===== config.mk =====
export PLATFORM = ihp-sg13g2
export DESIGN_NAME = display_scan_ctrl
export DESIGN_NICKNAME = d
export VERILOG_FILES = /design/src/rtl/display_pkg.sv /design/src/rtl/refresh_tick_gen.sv /design/src/rtl/display_scan_ctrl.sv
export SDC_FILE = /design/constraint.sdc
export NUM_CORES = 1
export LEC_CHECK = 0
export BUFFER_PORTS_ARGS = -buffer_cell sg13g2_buf_4
export CELL_PAD_IN_SITES_DETAIL_PLACEMENT = 1
export CELL_PAD_IN_SITES_GLOBAL_PLACEMENT = 1
export CORE_MARGIN = 20
export CORE_UTILIZATION = 50
export CTS_CLUSTER_DIAMETER = 50
export CTS_CLUSTER_SIZE = 7
export DETAILED_ROUTE_END_ITERATION = 8
export HOLD_SLACK_MARGIN = 0.15
export PLACE_DENSITY = 0.92
export SYNTH_ARGS = -nofsm -noshare
export SYNTH_HDL_FRONTEND = slang
export SYNTH_SLANG_ARGS = --single-unit

===== constraint.sdc =====
create_clock -name clk -period 2.7 [get_ports clk]
set_input_delay 0 -clock clk [delete_from_list [all_inputs] [get_ports clk]]
set_output_delay 0 -clock clk [all_outputs]
set_load 0.01 [all_outputs]

===== src/rtl/display_pkg.sv =====
// Shared types for the seven-segment display scan controller.
package display_pkg;

  localparam int unsigned DIGIT_W = 4;

  typedef enum logic {
    BLANK,
    SCAN
  } scan_state_t;

  typedef logic [DIGIT_W-1:0] nibble_t;

endpackage


===== src/rtl/refresh_tick_gen.sv =====
// Refresh prescaler: single-cycle tick every DIV cycles while run is high.
module refresh_tick_gen #(
  parameter int unsigned DIV = 27000
) (
  input  logic clk,
  input  logic rst_n,
  input  logic run,
  output logic tick
);

  localparam int unsigned CNT_W = (DIV > 1) ? $clog2(DIV) : 1;
  localparam logic [CNT_W-1:0] LAST = CNT_W'(DIV - 1);

  logic [CNT_W-1:0] count_q, count_d;
  logic             tick_q, tick_d;

  // tick is registered alongside the count so it is high exactly while count==LAST
  always_comb begin
    count_d = count_q;
    if (!run || (count_q == LAST)) begin
      count_d = '0;
    end else begin
      count_d = count_q + CNT_W'(1);
    end
    tick_d = run && (count_d == LAST);
  end

  always_ff @(posedge clk or negedge rst_n) begin
    if (!rst_n) begin
      count_q <= '0;
      tick_q  <= 1'b0;
    end else begin
      count_q <= count_d;
      tick_q  <= tick_d;
    end
  end

  assign tick = tick_q;

endmodule


===== src/rtl/display_scan_ctrl.sv =====
// Time-multiplexed scan controller for a common-anode seven-segment display.
// New values are staged in a shadow register and committed only at frame boundaries.
module display_scan_ctrl
  import display_pkg::*;
#(
  parameter int unsigned NUM_DIGITS  = 4,
  parameter int unsigned REFRESH_DIV = 27000
) (
  input  logic                          clk,
  input  logic                          rst_n,
  input  logic                          enable,
  input  logic                          blank_lz,
  input  logic [NUM_DIGITS*DIGIT_W-1:0] data_in,
  input  logic                          data_valid,
  output logic                          data_ready,
  output logic [DIGIT_W-1:0]            binary_code,
  output logic [NUM_DIGITS-1:0]         digit_sel_n,
  output logic                          frame_done
);

  localparam int unsigned IDX_W  = $clog2(NUM_DIGITS);
  localparam int unsigned DATA_W = NUM_DIGITS * DIGIT_W;
  localparam logic [IDX_W-1:0] LAST_IDX = IDX_W'(NUM_DIGITS - 1);

  scan_state_t           state_q, state_d;
  logic [IDX_W-1:0]      idx_q, idx_d;
  logic [DATA_W-1:0]     active_q, active_d;
  logic [DATA_W-1:0]     shadow_q, shadow_d;
  logic                  pending_q, pending_d;
  logic                  data_ready_q, data_ready_d;
  logic                  frame_done_q, frame_done_d;
  nibble_t               binary_code_q, binary_code_d;
  logic [NUM_DIGITS-1:0] digit_sel_n_q, digit_sel_n_d;

  logic              tick;
  logic              run;
  logic              accept;
  logic              lit;
  logic              suppress;
  logic [DATA_W-1:0] upper;

  // Prescaler only runs while scanning; leaving SCAN clears it on the same edge.
  assign run = (state_q == SCAN) && enable;

  refresh_tick_gen #(
    .DIV (REFRESH_DIV)
  ) u_tick (
    .clk   (clk),
    .rst_n (rst_n),
    .run   (run),
    .tick  (tick)
  );

  always_comb begin
    state_d      = state_q;
    idx_d        = idx_q;
    active_d     = active_q;
    shadow_d     = shadow_q;
    pending_d    = pending_q;
    frame_done_d = 1'b0;
    lit          = 1'b0;
    accept       = data_valid && data_ready_q;

    case (state_q)
      BLANK: begin
        if (enable) begin
          state_d = SCAN;
          idx_d   = '0;
          lit     = 1'b1;
          if (pending_q) begin
            active_d  = shadow_q;
            pending_d = 1'b0;
          end
        end
      end
      SCAN: begin
        if (!enable) begin
          state_d = BLANK;
          idx_d   = '0;
        end else begin
          lit = 1'b1;
          if (tick) begin
            if (idx_q == LAST_IDX) begin
              idx_d        = '0;
              frame_done_d = 1'b1;
              if (pending_q) begin
                active_d  = shadow_q;
                pending_d = 1'b0;
              end
            end else begin
              idx_d = idx_q + IDX_W'(1);
            end
          end
        end
      end
      default: state_d = BLANK;
    endcase

    // Accept only happens with pending clear, so it never collides with a commit.
    if (accept) begin
      shadow_d  = data_in;
      pending_d = 1'b1;
    end
    data_ready_d = !pending_d;

    // Low nibble of upper is the selected digit; upper==0 means it and all above are zero.
    upper         = active_d >> (DIGIT_W * 32'(idx_d));
    suppress      = blank_lz && (idx_d != '0) && (upper == '0);
    binary_code_d = lit ? nibble_t'(upper) : '0;
    digit_sel_n_d = '1;
    if (lit && !suppress) begin
      digit_sel_n_d = ~(NUM_DIGITS'(1) << idx_d);
    end
  end

  always_ff @(posedge clk or negedge rst_n) begin
    if (!rst_n) begin
      state_q       <= BLANK;
      idx_q         <= '0;
      active_q      <= '0;
      shadow_q      <= '0;
      pending_q     <= 1'b0;
      data_ready_q  <= 1'b1;
      frame_done_q  <= 1'b0;
      binary_code_q <= '0;
      digit_sel_n_q <= '1;
    end else begin
      state_q       <= state_d;
      idx_q         <= idx_d;
      active_q      <= active_d;
      shadow_q      <= shadow_d;
      pending_q     <= pending_d;
      data_ready_q  <= data_ready_d;
      frame_done_q  <= frame_done_d;
      binary_code_q <= binary_code_d;
      digit_sel_n_q <= digit_sel_n_d;
    end
  end

  assign data_ready  = data_ready_q;
  assign frame_done  = frame_done_q;
  assign binary_code = binary_code_q;
  assign digit_sel_n = digit_sel_n_q;

endmodule


===== ihp-sg13g2_excerpts/config.mk =====
# Excerpt of ihp-sg13g2/config.mk
# A value set with ?= is a default, which the design's own settings replace.
export DONT_USE_CELLS += \
sg13g2_lgcp_1 \
sg13g2_sighold \
sg13g2_slgcp_1 \
sg13g2_dfrbp_2
export CORE_MARGIN ?= 17.5
export PLACE_DENSITY ?= 0.65
export MIN_ROUTING_LAYER    ?= Metal2
export MAX_ROUTING_LAYER    ?= Metal5

===== ihp-sg13g2_excerpts/tech.lef =====
# Excerpt of ihp-sg13g2/lef/sg13g2_tech.lef
LAYER Metal2
  TYPE ROUTING ;
  DIRECTION VERTICAL ;
  PITCH 0.48 ;
  WIDTH 0.20 ;
END Metal2
LAYER Metal3
  TYPE ROUTING ;
  DIRECTION HORIZONTAL ;
  PITCH 0.42 ;
  WIDTH 0.20 ;
END Metal3
LAYER Metal4
  TYPE ROUTING ;
  DIRECTION VERTICAL ;
  PITCH 0.48 ;
  WIDTH 0.20 ;
END Metal4
LAYER Metal5
  TYPE ROUTING ;
  DIRECTION HORIZONTAL ;
  PITCH 0.42 ;
  WIDTH 0.20 ;
END Metal5
# Excerpt of ihp-sg13g2/lef/sg13g2_stdcell.lef
SITE CoreSite
  CLASS CORE ;
  SIZE 0.48 BY 3.78 ;
END CoreSite

===== ihp-sg13g2_excerpts/setRC.tcl =====
# Excerpt of ihp-sg13g2/setRC.tcl
# kohm/um and pF/um, for estimates until the routed wires are extracted.
set_layer_rc -layer Metal2 -resistance 2.53519E-03 -capacitance 1.69121E-04
set_layer_rc -layer Metal3 -resistance 1.54329E-03 -capacitance 1.82832E-04
set_layer_rc -layer Metal4 -resistance 6.31424E-04 -capacitance 1.66454E-04
set_layer_rc -layer Metal5 -resistance 6.84051E-04 -capacitance 8.57431E-05
set_wire_rc -signal -resistance 2.07259E-03 -capacitance 1.73072E-04
set_wire_rc -clock -resistance 2.48603E-03 -capacitance 1.44812E-04

===== ihp-sg13g2_excerpts/cells.lib =====
/* Excerpt of the cell library that the flow read, with its values unchanged. It holds, for a
   selection of cell families, the type with the most instances after synthesis of run 1. It also
   covers part of the worst setup path after synthesis of run 1. Some of that path's arcs have their
   delay table, in full. Of an arc's conditions, only those that set its delay on the path are kept.
   Everything else is left out. */
/* ihp-sg13g2/lib/sg13g2_stdcell_typ_1p20V_25C.lib */
library (sg13g2_stdcell_typ_1p20V_25C) {
  delay_model : table_lookup;
  capacitive_load_unit (1,pf);
  leakage_power_unit : "1pW";
  time_unit : "1ns";
  voltage_unit : "1V";
  nom_temperature : 25;
  nom_voltage : 1.2;
  operating_conditions (sg13g2_stdcell_typ_1p20V_25C) {
    process : 1;
    temperature : 25;
    voltage : 1.2;
  }
  lu_table_template (TIMING_DELAY_7x7ds1) {
    variable_1 : input_net_transition;
    variable_2 : total_output_net_capacitance;
  }
  cell (sg13g2_a221oi_1) {
    area : 14.5152;
    pin (Y) {
      direction : "output";
      function : "!((A1*A2)+(B1*B2)+C1)";
      timing () {
        related_pin : "B2";
        timing_sense : negative_unate;
        timing_type : combinational;
        when : "(A1 * !A2 * B1 * !C1)";
        cell_fall (TIMING_DELAY_7x7ds1) {
          index_1 ("0.0186, 0.0966, 0.174, 0.3294, 0.6408, 1.263, 2.5074");
          index_2 ("0.001, 0.0234, 0.039, 0.0648, 0.108, 0.18, 0.3");
          values ( \
            "0.0498867, 0.144557, 0.208951, 0.315094, 0.492748, 0.787983, 1.27972", \
            "0.0800068, 0.18212, 0.247017, 0.353326, 0.530963, 0.826473, 1.31815", \
            "0.100425, 0.214726, 0.282057, 0.389489, 0.567224, 0.862767, 1.35506", \
            "0.129374, 0.268733, 0.343758, 0.457696, 0.638548, 0.934714, 1.42675", \
            "0.1694, 0.353987, 0.444873, 0.575019, 0.771857, 1.07811, 1.5724", \
            "0.220905, 0.479876, 0.597688, 0.762222, 0.994104, 1.3355, 1.85523", \
            "0.286116, 0.650508, 0.818112, 1.03769, 1.33628, 1.75066, 2.34459" \
          );
        }
      }
    }
    pin (A1) {
      direction : "input";
      capacitance : 0.00296655;
    }
    pin (A2) {
      direction : "input";
      capacitance : 0.00300247;
    }
    pin (B1) {
      direction : "input";
      capacitance : 0.00292453;
    }
    pin (B2) {
      direction : "input";
      capacitance : 0.00302059;
    }
    pin (C1) {
      direction : "input";
      capacitance : 0.0028559;
    }
  }
  cell (sg13g2_and2_1) {
    area : 9.072;
    cell_leakage_power : 137.61;
    pin (X) {
      direction : "output";
      function : "(A*B)";
    }
    pin (A) {
      direction : "input";
      capacitance : 0.00254256;
    }
    pin (B) {
      direction : "input";
      capacitance : 0.00253612;
    }
  }
  cell (sg13g2_dfrbpq_1) {
    area : 48.9888;
    cell_leakage_power : 510.516;
    pin (Q) {
      direction : "output";
      function : "IQ";
    }
    pin (CLK) {
      direction : "input";
      capacitance : 0.00276968;
    }
    pin (D) {
      direction : "input";
      capacitance : 0.00141962;
    }
    pin (RESET_B) {
      direction : "input";
      capacitance : 0.00508666;
    }
    ff (IQ,IQN) {
      clear : "RESET_B'";
      clocked_on : "CLK";
      next_state : "D";
    }
  }
  cell (sg13g2_mux2_1) {
    area : 18.144;
    cell_leakage_power : 246.339;
    pin (X) {
      direction : "output";
      function : "(!S*A0)+(S*A1)";
    }
    pin (A0) {
      direction : "input";
      capacitance : 0.00278055;
    }
    pin (A1) {
      direction : "input";
      capacitance : 0.00288461;
    }
    pin (S) {
      direction : "input";
      capacitance : 0.00505031;
    }
  }
  cell (sg13g2_nand2_1) {
    area : 7.2576;
    cell_leakage_power : 81.2456;
    pin (Y) {
      direction : "output";
      function : "!(A*B)";
    }
    pin (A) {
      direction : "input";
      capacitance : 0.00288593;
    }
    pin (B) {
      direction : "input";
      capacitance : 0.00297812;
    }
  }
  cell (sg13g2_nand3_1) {
    area : 9.072;
    pin (Y) {
      direction : "output";
      function : "!(A*B*C)";
      timing () {
        related_pin : "C";
        timing_sense : negative_unate;
        timing_type : combinational;
        cell_fall (TIMING_DELAY_7x7ds1) {
          index_1 ("0.0186, 0.0966, 0.174, 0.3294, 0.6408, 1.263, 2.5074");
          index_2 ("0.001, 0.0234, 0.039, 0.0648, 0.108, 0.18, 0.3");
          values ( \
            "0.0571511, 0.192513, 0.285443, 0.439264, 0.696317, 1.12471, 1.839", \
            "0.0828929, 0.223763, 0.317191, 0.471129, 0.728545, 1.15743, 1.87152", \
            "0.099889, 0.250183, 0.344842, 0.499122, 0.756678, 1.18554, 1.8998", \
            "0.123249, 0.295429, 0.395541, 0.55316, 0.811579, 1.24064, 1.95658", \
            "0.153729, 0.37037, 0.482429, 0.65214, 0.919915, 1.35218, 2.06685", \
            "0.191117, 0.4857, 0.621321, 0.817591, 1.11162, 1.56554, 2.29138", \
            "0.248953, 0.650458, 0.832689, 1.07665, 1.42319, 1.93123, 2.70611" \
          );
        }
      }
    }
    pin (A) {
      direction : "input";
      capacitance : 0.00287977;
    }
    pin (B) {
      direction : "input";
      capacitance : 0.00300949;
    }
    pin (C) {
      direction : "input";
      capacitance : 0.00297917;
    }
  }
  cell (sg13g2_nor2_1) {
    area : 7.2576;
    cell_leakage_power : 82.9235;
    pin (Y) {
      direction : "output";
      function : "!(A+B)";
    }
    pin (A) {
      direction : "input";
      capacitance : 0.00304068;
    }
    pin (B) {
      direction : "input";
      capacitance : 0.00291906;
    }
  }
  cell (sg13g2_nor4_1) {
    area : 10.8864;
    pin (Y) {
      direction : "output";
      function : "!(A+B+C+D)";
      timing () {
        related_pin : "A";
        timing_sense : negative_unate;
        timing_type : combinational;
        cell_rise (TIMING_DELAY_7x7ds1) {
          index_1 ("0.0186, 0.0966, 0.174, 0.3294, 0.6408, 1.263, 2.5074");
          index_2 ("0.001, 0.0234, 0.039, 0.0648, 0.108, 0.18, 0.3");
          values ( \
            "0.11587, 0.382602, 0.56597, 0.868755, 1.37557, 2.22015, 3.62772", \
            "0.141161, 0.408673, 0.592505, 0.895954, 1.40331, 2.24826, 3.6561", \
            "0.158012, 0.427982, 0.612178, 0.915749, 1.42368, 2.26837, 3.67606", \
            "0.18102, 0.462158, 0.646941, 0.950795, 1.46273, 2.30383, 3.71338", \
            "0.208862, 0.519243, 0.710474, 1.01744, 1.52613, 2.37165, 3.78028", \
            "0.236476, 0.607658, 0.814623, 1.13724, 1.65633, 2.50466, 3.91235", \
            "0.267911, 0.735866, 0.97832, 1.33281, 1.88841, 2.76148, 4.1777" \
          );
        }
      }
    }
    pin (A) {
      direction : "input";
      capacitance : 0.00298675;
    }
    pin (B) {
      direction : "input";
      capacitance : 0.003003;
    }
    pin (C) {
      direction : "input";
      capacitance : 0.00297233;
    }
    pin (D) {
      direction : "input";
      capacitance : 0.00283259;
    }
  }
}

# [Cells and area after synthesis of run 1, for the excerpt's cell types]
[synth_cells_by_type] lib_cell="dfrbpq_1" count=62 area_um2=3037.3
[synth_cells_by_type] lib_cell="nor2_1" count=19 area_um2=137.9
[synth_cells_by_type] lib_cell="mux2_1" count=18 area_um2=326.6
[synth_cells_by_type] lib_cell="nand2_1" count=15 area_um2=108.9
[synth_cells_by_type] lib_cell="and2_1" count=11 area_um2=99.8
[synth_cells_by_type] lib_cell="nor4_1" count=7 area_um2=76.2
[synth_cells_by_type] lib_cell="nand3_1" count=6 area_um2=54.4
[synth_cells_by_type] lib_cell="a221oi_1" count=5 area_um2=72.6
[synth_cells_by_type] lib_cell="other types (21)" count=92 area_um2=1230.1
[synth_cells_by_type] lib_cell="total" count=235 area_um2=5143.7

# [Slew, load and delay along the worst setup path after synthesis of run 1]
# OpenSTA, ideal clock, no wires.
[synth_path_start] kind="reg-to-reg" launch_clk_at_ns=0.0000
[synth_path_arcs] lib_cell="dfrbpq_1" arc="CLK->Q" edge_in_out="rise->rise" input_transition_ns=0.0000 output_load_pF=0.0170 arc_delay_ns=0.1940 t_out_ns=0.1940
[synth_path_arcs] lib_cell="nand3_1" arc="C->Y" edge_in_out="rise->fall" input_transition_ns=0.0787 output_load_pF=0.0147 arc_delay_ns=0.1623 t_out_ns=0.3562
[synth_path_arcs] lib_cell="a21oi_2" arc="A2->Y" edge_in_out="fall->rise" input_transition_ns=0.1468 output_load_pF=0.0440 arc_delay_ns=0.2278 t_out_ns=0.5840
[synth_path_arcs] lib_cell="mux2_2" arc="S->X" edge_in_out="rise->fall" input_transition_ns=0.2101 output_load_pF=0.0042 arc_delay_ns=0.2273 t_out_ns=0.8113
[synth_path_arcs] lib_cell="mux4_1" arc="A3->X" edge_in_out="fall->fall" input_transition_ns=0.0387 output_load_pF=0.0115 arc_delay_ns=0.2176 t_out_ns=1.0289
[synth_path_arcs] lib_cell="nor4_1" arc="A->Y" edge_in_out="fall->rise" input_transition_ns=0.0646 output_load_pF=0.0031 arc_delay_ns=0.1557 t_out_ns=1.1846
[synth_path_arcs] lib_cell="a221oi_1" arc="B2->Y" edge_in_out="rise->fall" input_transition_ns=0.1222 output_load_pF=0.0014 arc_delay_ns=0.0888 t_out_ns=1.2734
[synth_capture] arrival_time_ns=1.2734 t_required_ns=2.5678 setup_slack_ns=1.2945

==> results of run 1 <==
cells in the mapped netlist, types with 3 or more instances:
library cell	instances	share of area
a21o_1	3	0.0074
a21oi_1	8	0.014
a221oi_1	5	0.014
and2_1	11	0.019
buf_1	3	0.0042
buf_4	3	0.0085
dfrbpq_1	62	0.59
inv_1	9	0.0095
mux2_1	18	0.063
mux2_2	15	0.058
mux4_1	4	0.030
nand2_1	15	0.021
nand2b_1	3	0.0053
nand3_1	6	0.011
nand4_1	7	0.015
nor2_1	19	0.027
nor2b_1	6	0.011
nor4_1	7	0.015
o21ai_1	4	0.0071
or2_1	3	0.0053
xnor2_1	6	0.017
xor2_1	7	0.020
final cells by class:
type / count / share of cell area
flip-flops and latches: 62 / 0.479
repair buffers: 66 / 0.140
clock inverters: 2 / 0.00172
inverters: 9 / 0.00772
clock buffers: 17 / 0.0618
multi-input cells: 157 / 0.310
sequential cells by signal, indices dropped and copies added, names as in the netlist, 2 cells and up:
| register | cells |
|---|---|
| active_q | 16 |
| binary_code | 4 |
| digit_sel_n | 4 |
| idx_q | 2 |
| shadow_q | 16 |
| u_tick.count_q | 15 |
cells by family (layout without fill, tap and decap cells):
group	after synthesis	count (layout)	share of synthesized area
and+or+nand+nor	84	84	0.145
AOI/OAI and AO/OA	23	23	0.0497
buffers and inverters	16	94	0.0268
DFF	62	62	0.590
muxes	37	37	0.151
xor gates and xnor gates	13	13	0.0367
layout by cell type (no fill, tap or decap):
cell | Yosys | layout
o21ai_1 | 4 | 4
buf_4 | 3 | 31
a221oi_1 | 5 | 5
dfrbpq_1 | 62 | 62
and2_1 | 11 | 11
nand2b_1 | 3 | 3
inv_1 | 9 | 11
or3_1 | 2 | 2
xor2_1 | 7 | 7
or2_1 | 3 | 3
and4_1 | 2 | 2
xnor2_1 | 6 | 6
a21oi_1 | 8 | 8
nand4_1 | 7 | 7
a22oi_1 | 2 | 2
buf_8 | 1 | 16
nand2_1 | 15 | 15
a21oi_2 | 1 | 1
buf_1 | 3 | 15
nand3_1 | 6 | 6
a21o_1 | 3 | 3
nor3_1 | 2 | 2
dlygate4sd3_1 | 0 | 21
mux4_1 | 4 | 4
mux2_2 | 15 | 15
nor4_1 | 7 | 7
nor2_1 | 19 | 19
mux2_1 | 18 | 18
nor2b_1 | 6 | 6
nor2_2 | 1 | 1
path summary, 6_finish.rpt:
check | start | end | cells after the start
max | idx_q[1] | digit_sel_n[2] | 8
min | enable | state_q | 2
max reg2reg | idx_q[1] | digit_sel_n[2] | 8
min reg2reg | shadow_q[3] | shadow_q[3] | 1
max in group asynchronous | rst_n | shadow_q[7] | 5
min in group asynchronous | rst_n | binary_code[1] | 2
stage by stage:
stage | hold WS (ns) | cell area (um^2) | power, uW | util
5_1_grt | 0.153 | 6340 | 2840 | 0.640
3_3_place_gp | 0.111 | 5600 | 1990 | 0.565
6_report | 0.163 | 6340 | 2750 | 0.640
2_1_floorplan | 0.0322 | 5140 | 1870 | -
4_1_cts | 0.153 | 6340 | 2750 | 0.640
3_5_place_dp | 0.111 | 5600 | 2010 | 0.565
where the power goes:
part / switching (uW) / internal (uW) / total (uW)
registers: 97.7 / 1550 / 1650
logic: 144 / 249 / 393
clock network: 264 / 447 / 711
total: 506 / 2250 / 2750
layer usage:
| layer | vias up | track usage |
|---|---|---|
| Metal3 | 45 | 0.106 |
| Metal5 | - | 0 |
| Metal2 | 991 | 0.187 |
| Metal1 | 1043 | - |
| Metal4 | 0 | 0 |
==> run summary, run 1 <==
Longest Clk Path Bufs = 2
maxcap violations = 0
slowest CP cell = nand3_1
Starting Density = 0.519
root cell of the clock tree = buf_4
Num CTS Buffers = 17
setup repair bufs after CTS = 0
CP startpoint kind = flip-flop
failing checks = fanout limit
CTS Hold Buffers Added = 21
routed len/inst = 31.1 um
proportion of layout cells with a drive suffix above 1 = 0.204
via count = 2079
PortBufs = 30
CTS sink count = 62
Total Die Area = 20000 um^2
Cell Area, Synth = 5140 um^2
DP Cell Count = 273
clock slew at reported path FFs = 0.03 ns
Largest stage delay, worst path = 0.26 ns
detailed placement HPWL = 6640 um
VDD IR max = 3940 uV
CTS tree = done
Post-Route Setup TNS = 0 ns
Cell Chain, Critical Path = nand3_1 > a21oi_2 > buf_1 > buf_1 > mux2_2 > mux4_1 > nor2_2 > a221oi_1
Peak Freq = 513 MHz
final hold viol count = 0
Non-Filler Instances = 313
Placement Rows = 26
max-fanout violation count = 1
fin crit share = 0.721
WL Metal2 = 5520 um
fin nets = 334
remaining global-route overflow = 0
largest net degree at the start of global routing = 17
Mapped Avg Cell Area = 21.9 um^2
sequential element share of the synthesized area = 0.590
first-pass GRT wire length = 15200 um
Metal3 routed WL = 4020 um
Synth Warn # = 1
number of H-tree levels = 4
Die Y = 141 um
critical path's top delay family = multiplexers
Initial DRT Pass Iterations = 4
cell count after synthesis = 235
fillcell total = 569
critical path arrival = 2.14 ns
area grow syn2layout = 23.4%
Metal4 wire len = 186 um
outcome = finished with violations
Crit Path Max Fanout = 8
Skew-Pair Late Insertion Delay = 0.33 ns
Total GRT Usage = 0.0707
multi-input combinational cell area = 1970 um^2
vias in the first global route = 2268
Worst Clk Skew = 0.00432 ns
drt initial violations = 147
Lkg Pwr = 0.239 uW
Register Area = 3040 um^2
most frequent cell on the critical path = buf_1
top routing layer used = Metal4
initial antenna violation count = 0
Die Width = 141 um
worst path bufs/invs = 2
Final Max Slew Viols = 0
Required @ worst endpoint = 2.90 ns
final worst slack = 0.752 ns
Ports = 31
post-synthesis net count = 256
Tap Count = 0
pre-CTS WS = 0.865 ns
core area = 9910 um^2
Antenna diodes = 0
# DRC = 0
post-CTS sizing = 0
synthesized flop and latch total = 62
Netlist cell types = 29
critical path class = flip-flop to flip-flop
Via density = 6.64
Setup violations, final = 0
Final min period = 1.95 ns
Synth Flop Type = dfrbpq_1
worst slew pin tran = 0.409 ns
PwrDens = 434 nW/um^2
drt total wl = 9730 um
post-route ant nets = 0
CP Capture Type = flip-flop
RSZ-0062 raised after global routing = false
Hold Crit Class = input pin to flip-flop
Slew HR = 0.837
worst reg-to-reg setup slack = 0.75 ns
routability cong. = 0.501
Note: power is estimated with default switching activity, not from simulation.
==> run 2, diff against run 1 <==
--- a/config.mk
+++ b/config.mk
@@ -5,16 +5,17 @@
 export SDC_FILE = /design/constraint.sdc
 export NUM_CORES = 1
 export LEC_CHECK = 0
+export ABC_AREA = 1
 export BUFFER_PORTS_ARGS = -buffer_cell sg13g2_buf_4
 export CELL_PAD_IN_SITES_DETAIL_PLACEMENT = 1
 export CELL_PAD_IN_SITES_GLOBAL_PLACEMENT = 1
 export CORE_MARGIN = 20
-export CORE_UTILIZATION = 50
+export CORE_UTILIZATION = 47
 export CTS_CLUSTER_DIAMETER = 50
 export CTS_CLUSTER_SIZE = 7
 export DETAILED_ROUTE_END_ITERATION = 8
 export HOLD_SLACK_MARGIN = 0.15
-export PLACE_DENSITY = 0.92
+export PLACE_DENSITY = 0.91
 export SYNTH_ARGS = -nofsm -noshare
 export SYNTH_HDL_FRONTEND = slang
 export SYNTH_SLANG_ARGS = --single-unit
==> constraint.sdc (replaced) <==
create_clock -name clk -period 2 [get_ports clk]
set_input_delay 0 -clock clk [delete_from_list [all_inputs] [get_ports clk]]
set_output_delay 0 -clock clk [all_outputs]
set_load 0.01 [all_outputs]
==> run 2 against run 1 <==
Against the previous run:
- the run still ends with fanout limit unresolved
- first-iteration DRC count decreased by 12%
- routed wire length increased by 13%
- via count increased by 15%
- critical path depth increased by 7
- die area increased by 6.7%
- maximum frequency increased by 8.7%
- non-clock buffer count increased by 10
- synthesized area increased by 2.8%
- clock skew increased by 0.0038 ns
- sequential share of layout area decreased by 1.9 points
- critical endpoint is now digit_sel_n[0]
==> run summary, run 2 <==
routability cong. = 0.495
Setup violations, final = 0
Hold Crit Class = input pin to flip-flop
Total Die Area = 21300 um^2
Via density = 5.85
commonest cells after routing, fill and taps aside = 62 x dfrbpq_1, 57 x nand2_1, 46 x inv_1, 37 x nor2_1, 32 x buf_4
post-route ant nets = 0
commonest non-fill, non-tap cell in the layout = dfrbpq_1
Die Y = 146 um
first-pass GRT wire length = 16500 um
largest area contributor in the netlist = dfrbpq_1
Worst Clk Skew = 0.00811 ns
post-CTS sizing = 0
PwrDens = 554 nW/um^2
CP Capture Type = flip-flop
Pwr Total = 3660 uW
vias in the first global route = 2559
max-fanout violation count = 1
failing checks = fanout limit
reg2reg start = u_tick.tick
Final min period = 1.79 ns
cell count after synthesis = 321
Required @ worst endpoint = 2.21 ns
Ports = 31
biggest regs = active_q x16, shadow_q x16, u_tick.count_q x15
PortBufs = 30
maxcap violations = 0
fillcell total = 686
root cell of the clock tree = buf_4
RSZ-0062 raised after global routing = false
Non-Filler Instances = 409
final hold viol count = 0
Mapped Avg Cell Area = 16.5 um^2
routed len/inst = 26.9 um
synthesized flop and latch total = 62
proportion of layout cells with a drive suffix above 1 = 0.183
Post-Route Setup TNS = 0 ns
Starting Density = 0.491
worst slew pin tran = 0.336 ns
Slew HR = 0.866
top cells by count, synth = 62 x dfrbpq_1, 57 x nand2_1, 44 x inv_1, 37 x nor2_1, 20 x nand3_1
post-synthesis net count = 342
Antenna diodes = 0
count leader, synth = dfrbpq_1
fin nets = 430
CTS sink count = 62
worst reg-to-reg setup slack = 0.21 ns
Lkg Pwr = 0.265 uW
Tap Count = 0
via count = 2391
Num CTS Buffers = 17
Longest Clk Path Bufs = 2
drt initial violations = 130
fin crit share = 0.895
worst r2r dst = digit_sel_n[0]
CP startpoint kind = flip-flop
sequential element share of the synthesized area = 0.574
Die Width = 146 um
Crit Path Max Fanout = 8
initial antenna violation count = 0
DP Cell Count = 362
drt total wl = 11000 um
# DRC = 0
Final Max Slew Viols = 0
share of the synthesized area in the top cell type = 0.574
Netlist cell types = 27
critical path class = flip-flop to flip-flop
Peak Freq = 558 MHz
core area = 10800 um^2
Placement Rows = 27
CTS tree = done
worst hold path depth = 4
area grow syn2layout = 24.9%
Total GRT Usage = 0.0693
remaining global-route overflow = 0
Initial DRT Pass Iterations = 4
Area contributors post-synth = dfrbpq_1 57%, nand2_1 7.8%, nor2_1 5.1%
Skew-Pair Late Insertion Delay = 0.33 ns
Worst Hold Path EP = shadow_q[4]
hold wc startpoint = data_in[4]
Cell Area, Synth = 5290 um^2
number of H-tree levels = 4
clock slew at reported path FFs = 0.03 ns
critical path arrival = 2.00 ns
VDD IR max = 6510 uV
outcome = finished with violations
Synth Warn # = 1
largest net degree at the start of global routing = 17
Synth Flop Type = dfrbpq_1
R2R depth = 15
detailed placement HPWL = 7400 um
run 2: cell count changes after synthesis, sizes merged, moves of 10 or more:
cell / before / now
nand3: 6 / 20
nor3: 2 / 12
mux2: 33 / 11
nand2: 15 / 70
nor2: 20 / 43
inv: 9 / 45
run 2: through the flow:
| step | area (um^2) | util | worst slack, ns | hold slack, ns |
|---|---|---|---|---|
| final | 6610 | 0.613 | 0.209 | 0.236 |
| after global routing | 6610 | 0.613 | 0.0662 | 0.198 |
| after CTS | 6580 | 0.610 | 0.144 | 0.221 |
| after detailed placement | 5770 | 0.535 | 0.175 | 0.184 |
| after global placement | 5770 | 0.535 | 0.333 | 0.181 |
| after floorplan | 5290 | - | 0.643 | 0.0322 |
run 2: power by group:
| part | internal [uW] | switching (uW) | total (uW) |
|---|---|---|---|
| logic | 265 | 316 | 581 |
| registers | 2060 | 86.6 | 2150 |
| clock network | 604 | 329 | 933 |
| total | 2930 | 732 | 3660 |
run 2: what timing repair did:
action / CTS / global route
hold endpoints to repair: 58 / 0
hold buffers: 25 / 0
setup buffers: 0 / 3
setup endpoints to repair: 0 / 4
run 2: kinds of logic (layout without fill, tap and decap cells):
group,count (synthesis),after routing,synth area share
compound gates,20,20,0.0357
xor+xnor,3,3,0.00823
buf+inv,52,140,0.0638
flops,62,62,0.574
mux,11,11,0.0377
simple gates,173,173,0.280
run 2: worst max-delay path by stage:
| stage | slack (ns) | endpoint | start |
|---|---|---|---|
| 2_1_floorplan | 0.64 | digit_sel_n[2] | idx_q[0] |
| 3_3_place_gp | 0.33 | digit_sel_n[2] | idx_q[1] |
| 3_5_place_dp | 0.18 | digit_sel_n[0] | idx_q[0] |
| 4_1_cts | 0.14 | digit_sel_n[0] | idx_q[0] |
| 5_1_grt | 0.07 | digit_sel_n[0] | idx_q[0] |
| 6_report | 0.21 | digit_sel_n[0] | u_tick.tick |
run 2: final cells by class:
class                           count  area (um^2)  share of cell area
Clock buffer                       17          392              0.0593
Clock inverter                      2         10.9             0.00165
Inverter                           45          247              0.0373
Multi-Input combinational cell    207         1910               0.290
Sequential cell                    62         3040               0.460
Timing Repair Buffer               76         1010               0.152
run 2: worst max-delay path: stages, from the launching register on:
cell	delay, ns
dfrbpq_1	0.21
nand3_1	0.16
nand2_2	0.08
nand3_1	0.08
buf_4	0.10
buf_1	0.17
nand2_1	0.09
nand3_1	0.15
nand2_1	0.10
nand2_1	0.09
nor2_1	0.08
nand2_1	0.07
nand2_1	0.04
nand3_1	0.10
inv_1	0.08
nor3_1	0.05
run 2: per-layer routing:
layer	routed length (um)	global-route usage	vias to the layer above
Metal2	6260	0.187	1070
Metal3	4200	0.0995	63
Metal1	-	-	1258
Metal4	538	0.00172	0
Metal5	0	0	-
==> run 3, diff against run 2 <==
--- a/config.mk
+++ b/config.mk
@@ -14,8 +14,11 @@
 export CTS_CLUSTER_DIAMETER = 50
 export CTS_CLUSTER_SIZE = 7
 export DETAILED_ROUTE_END_ITERATION = 8
+export GPL_ROUTABILITY_DRIVEN = 0
 export HOLD_SLACK_MARGIN = 0.15
 export PLACE_DENSITY = 0.91
+export RECOVER_POWER = 25
 export SYNTH_ARGS = -nofsm -noshare
 export SYNTH_HDL_FRONTEND = slang
+export SYNTH_HIERARCHICAL = 1
 export SYNTH_SLANG_ARGS = --single-unit
==> run 3 against run 2 <==
Against the previous run:
- total power rose by 2.8%
- sequential power barely moved
- the flow still finishes with violations (fanout limit)
- routed wire length rose by 12%
- largest power group unchanged
- clock-buffer cell count did not move
- clock power rose by 2%
- global-route usage rose by 0.95 points
- non-clock buffer count fell by 3
- combinational power rose by 18%
- setup slack got worse by 0.016 ns
- final area rose by 6.5%
- utilization fell by 1.4 points
- die area rose by 7.0%
==> run summary, run 3 <==
Required @ worst endpoint = 2.20 ns
fillcell total = 780
proportion of layout cells with a drive suffix above 1 = 0.156
Comb pwr share = 0.183
post-route ant nets = 0
Int Pwr = 2960 uW
vias in the first global route = 2926
Num CTS Buffers = 17
Die Width = 151 um
CTS tree = done
largest net degree at the start of global routing = 17
Ports = 31
number of H-tree levels = 4
Placement Rows = 28
CP Capture Type = flip-flop
reg2reg start = state_q
Longest Clk Path Bufs = 2
detailed placement HPWL = 8140 um
share of the synthesized area in the top cell type = 0.524
# DRC = 0
clock power share = 0.252
Worst Hold Path EP = pending_q
failing checks = fanout limit
core area = 11700 um^2
hold wc startpoint = data_valid
remaining global-route overflow = 0
Switching Power = 800 uW
fin crit share = 0.903
Initial DRT Pass Iterations = 4
CTS sink count = 62
RSZ-0062 raised after global routing = false
largest area contributor in the netlist = dfrbpq_1
area share of and/or/nand/nor cells after synthesis = 0.323
VDD IR max = 4910 uV
worst reg-to-reg setup slack = 0.19 ns
Final Max Slew Viols = 0
Hold Crit Class = input pin to flip-flop
sequential cell fraction of total power = 0.565
Crit Path Max Fanout = 8
clock slew at reported path FFs = 0.03 ns
root cell of the clock tree = buf_4
PwrDens = 535 nW/um^2
cell count after synthesis = 382
Sw Ratio = 0.213
routed len/inst = 26.3 um
Worst Clk Skew = 0.00294 ns
maxcap violations = 0
post-CTS sizing = 0
Non-Filler Instances = 468
final hold viol count = 0
Peak Freq = 553 MHz
worst hold path depth = 4
Register Area = 3040 um^2
DP Cell Count = 423
biggest regs = active_q x16, shadow_q x16, u_tick/count_q x15
Synth Flop Type = dfrbpq_1
Skew-Pair Late Insertion Delay = 0.33 ns
drt initial violations = 116
PortBufs = 30
outcome = finished with violations
Die Y = 151 um
largest family of logic cells by synthesized area = simple AND/OR/NAND/NOR gates
worst slew pin tran = 0.286 ns
via count = 2771
drt total wl = 12300 um
CP startpoint kind = flip-flop
Setup violations, final = 0
worst r2r dst = digit_sel_n[3]
fin nets = 489
Synth Warn # = 4
Netlist cell types = 25
Mapped Avg Cell Area = 15.2 um^2
Tap Count = 0
R2R depth = 12
initial antenna violation count = 0
post-synthesis compound-gate area fraction = 0.0381
area grow syn2layout = 21.3%
first-pass GRT wire length = 19700 um
top cells by count, synth = 80 x nand2_1, 62 x dfrbpq_1, 58 x nor2_1, 45 x inv_1, 26 x nand3_1
mux cell area share after synthesis = 0.0375
synthesized flop and latch total = 62
final worst slack = 0.193 ns
Post-Route Setup TNS = 0 ns
count leader, synth = nand2_1
Total Die Area = 22800 um^2
Slew HR = 0.886
setup repair bufs after CTS = 0
Antenna diodes = 0
Final min period = 1.81 ns
critical path arrival = 2.01 ns
pre-CTS WS = 0.379 ns
Lkg Pwr = 0.288 uW
sequential element share of the synthesized area = 0.524
max-fanout violation count = 1
Via density = 5.92
XOR/XNOR Fraction of Synth Area = 0.0100
Starting Density = 0.494
Cell Area, Synth = 5800 um^2
commonest non-fill, non-tap cell in the layout = nand2_1
Area contributors post-synth = dfrbpq_1 52%, nand2_1 10%, nor2_1 7.3%
commonest cells after routing, fill and taps aside = 80 x nand2_1, 62 x dfrbpq_1, 58 x nor2_1, 47 x inv_1
multi-input combinational cell area = 2370 um^2
Total GRT Usage = 0.0788
post-synthesis net count = 403
critical path class = flip-flop to flip-flop
-- run 3: changes by cell type in the layout (fill, tap and decap cells not counted), sizes merged, moves of 6 or more --
cell,previous run,this run
a22oi,1,7
nand3,20,26
nor2b,6,17
nand2b,8,2
nor2,43,72
nand2,70,90
buf,68,59
nand4,10,1
-- run 3: final cells by class --
class,count,share of cell area
Timing Repair Buffer,73,0.134
Multi-Input combinational cell,264,0.337
Clock inverter,2,0.00155
Sequential cell,62,0.432
Inverter,50,0.0405
Clock buffer,17,0.0557
-- run 3: worst max-delay path by stage --
stage / endpoint / cells past startpoint / slack (ns) / startpoint
global placement: u_tick/tick / 10 / 0.47 / u_tick/count_q[0]
detailed placement: digit_sel_n[3] / 14 / 0.38 / idx_q[0]
global route: digit_sel_n[0] / 12 / 0.07 / state_q
floorplan: u_tick/tick / 12 / 0.68 / u_tick/count_q[0]
CTS: digit_sel_n[3] / 14 / 0.36 / idx_q[0]
finish: digit_sel_n[3] / 12 / 0.19 / state_q
-- run 3: metrics by stage --
| stage | util | area, um^2 | total power [uW] | hold WS (ns) |
|---|---|---|---|---|
| floorplan | - | 5800 | 2530 | 0.0322 |
| global placement | 0.533 | 6250 | 2690 | 0.130 |
| detailed placement | 0.533 | 6250 | 2720 | 0.127 |
| CTS | 0.603 | 7080 | 3750 | 0.151 |
| global route | 0.599 | 7030 | 3910 | 0.196 |
| finish | 0.599 | 7030 | 3760 | 0.172 |
-- run 3: logic make-up after synthesis --
logic type,after synthesis
and+or+nand+nor,225
DFF,62
buffers and inverters,56
AOI/OAI and AO/OA,23
muxes,12
xor gates and xnor gates,4
-- run 3: what timing repair did --
item / in CTS / in global routing
endpoints found under the setup margin: 0 / 0
hold buffers: 26 / 0
hold endpoints to repair: 60 / 0
-- run 3: metal layers --
layer   routed length (um)  track usage
Metal4                 663      0.00779
Metal2                6890        0.210
Metal3                4760        0.110
Metal5                   0            0
-- run 3: worst max-delay path, cell delays in order, from the launching register on --
cell      delay, ns
dfrbpq_1       0.26
nand2_1        0.13
o21ai_1        0.28
buf_1          0.24
inv_4          0.08
nand2_1        0.06
nand2_1        0.10
nand2_1        0.09
nand2_1        0.12
nor2_1         0.09
nand2_1        0.08
nor2_2         0.10
nor3_1         0.06
-- run 3: power groups by stage --
| stage | Combinational (uW) | Clock [uW] | Sequential [uW] |
|---|---|---|---|
| after global placement | 556 | 0 | 2130 |
| after global routing | 750 | 1010 | 2140 |
| after CTS | 661 | 961 | 2130 |
| after floorplan | 414 | 0 | 2110 |
| final | 688 | 949 | 2130 |
| after detailed placement | 579 | 0 | 2140 |
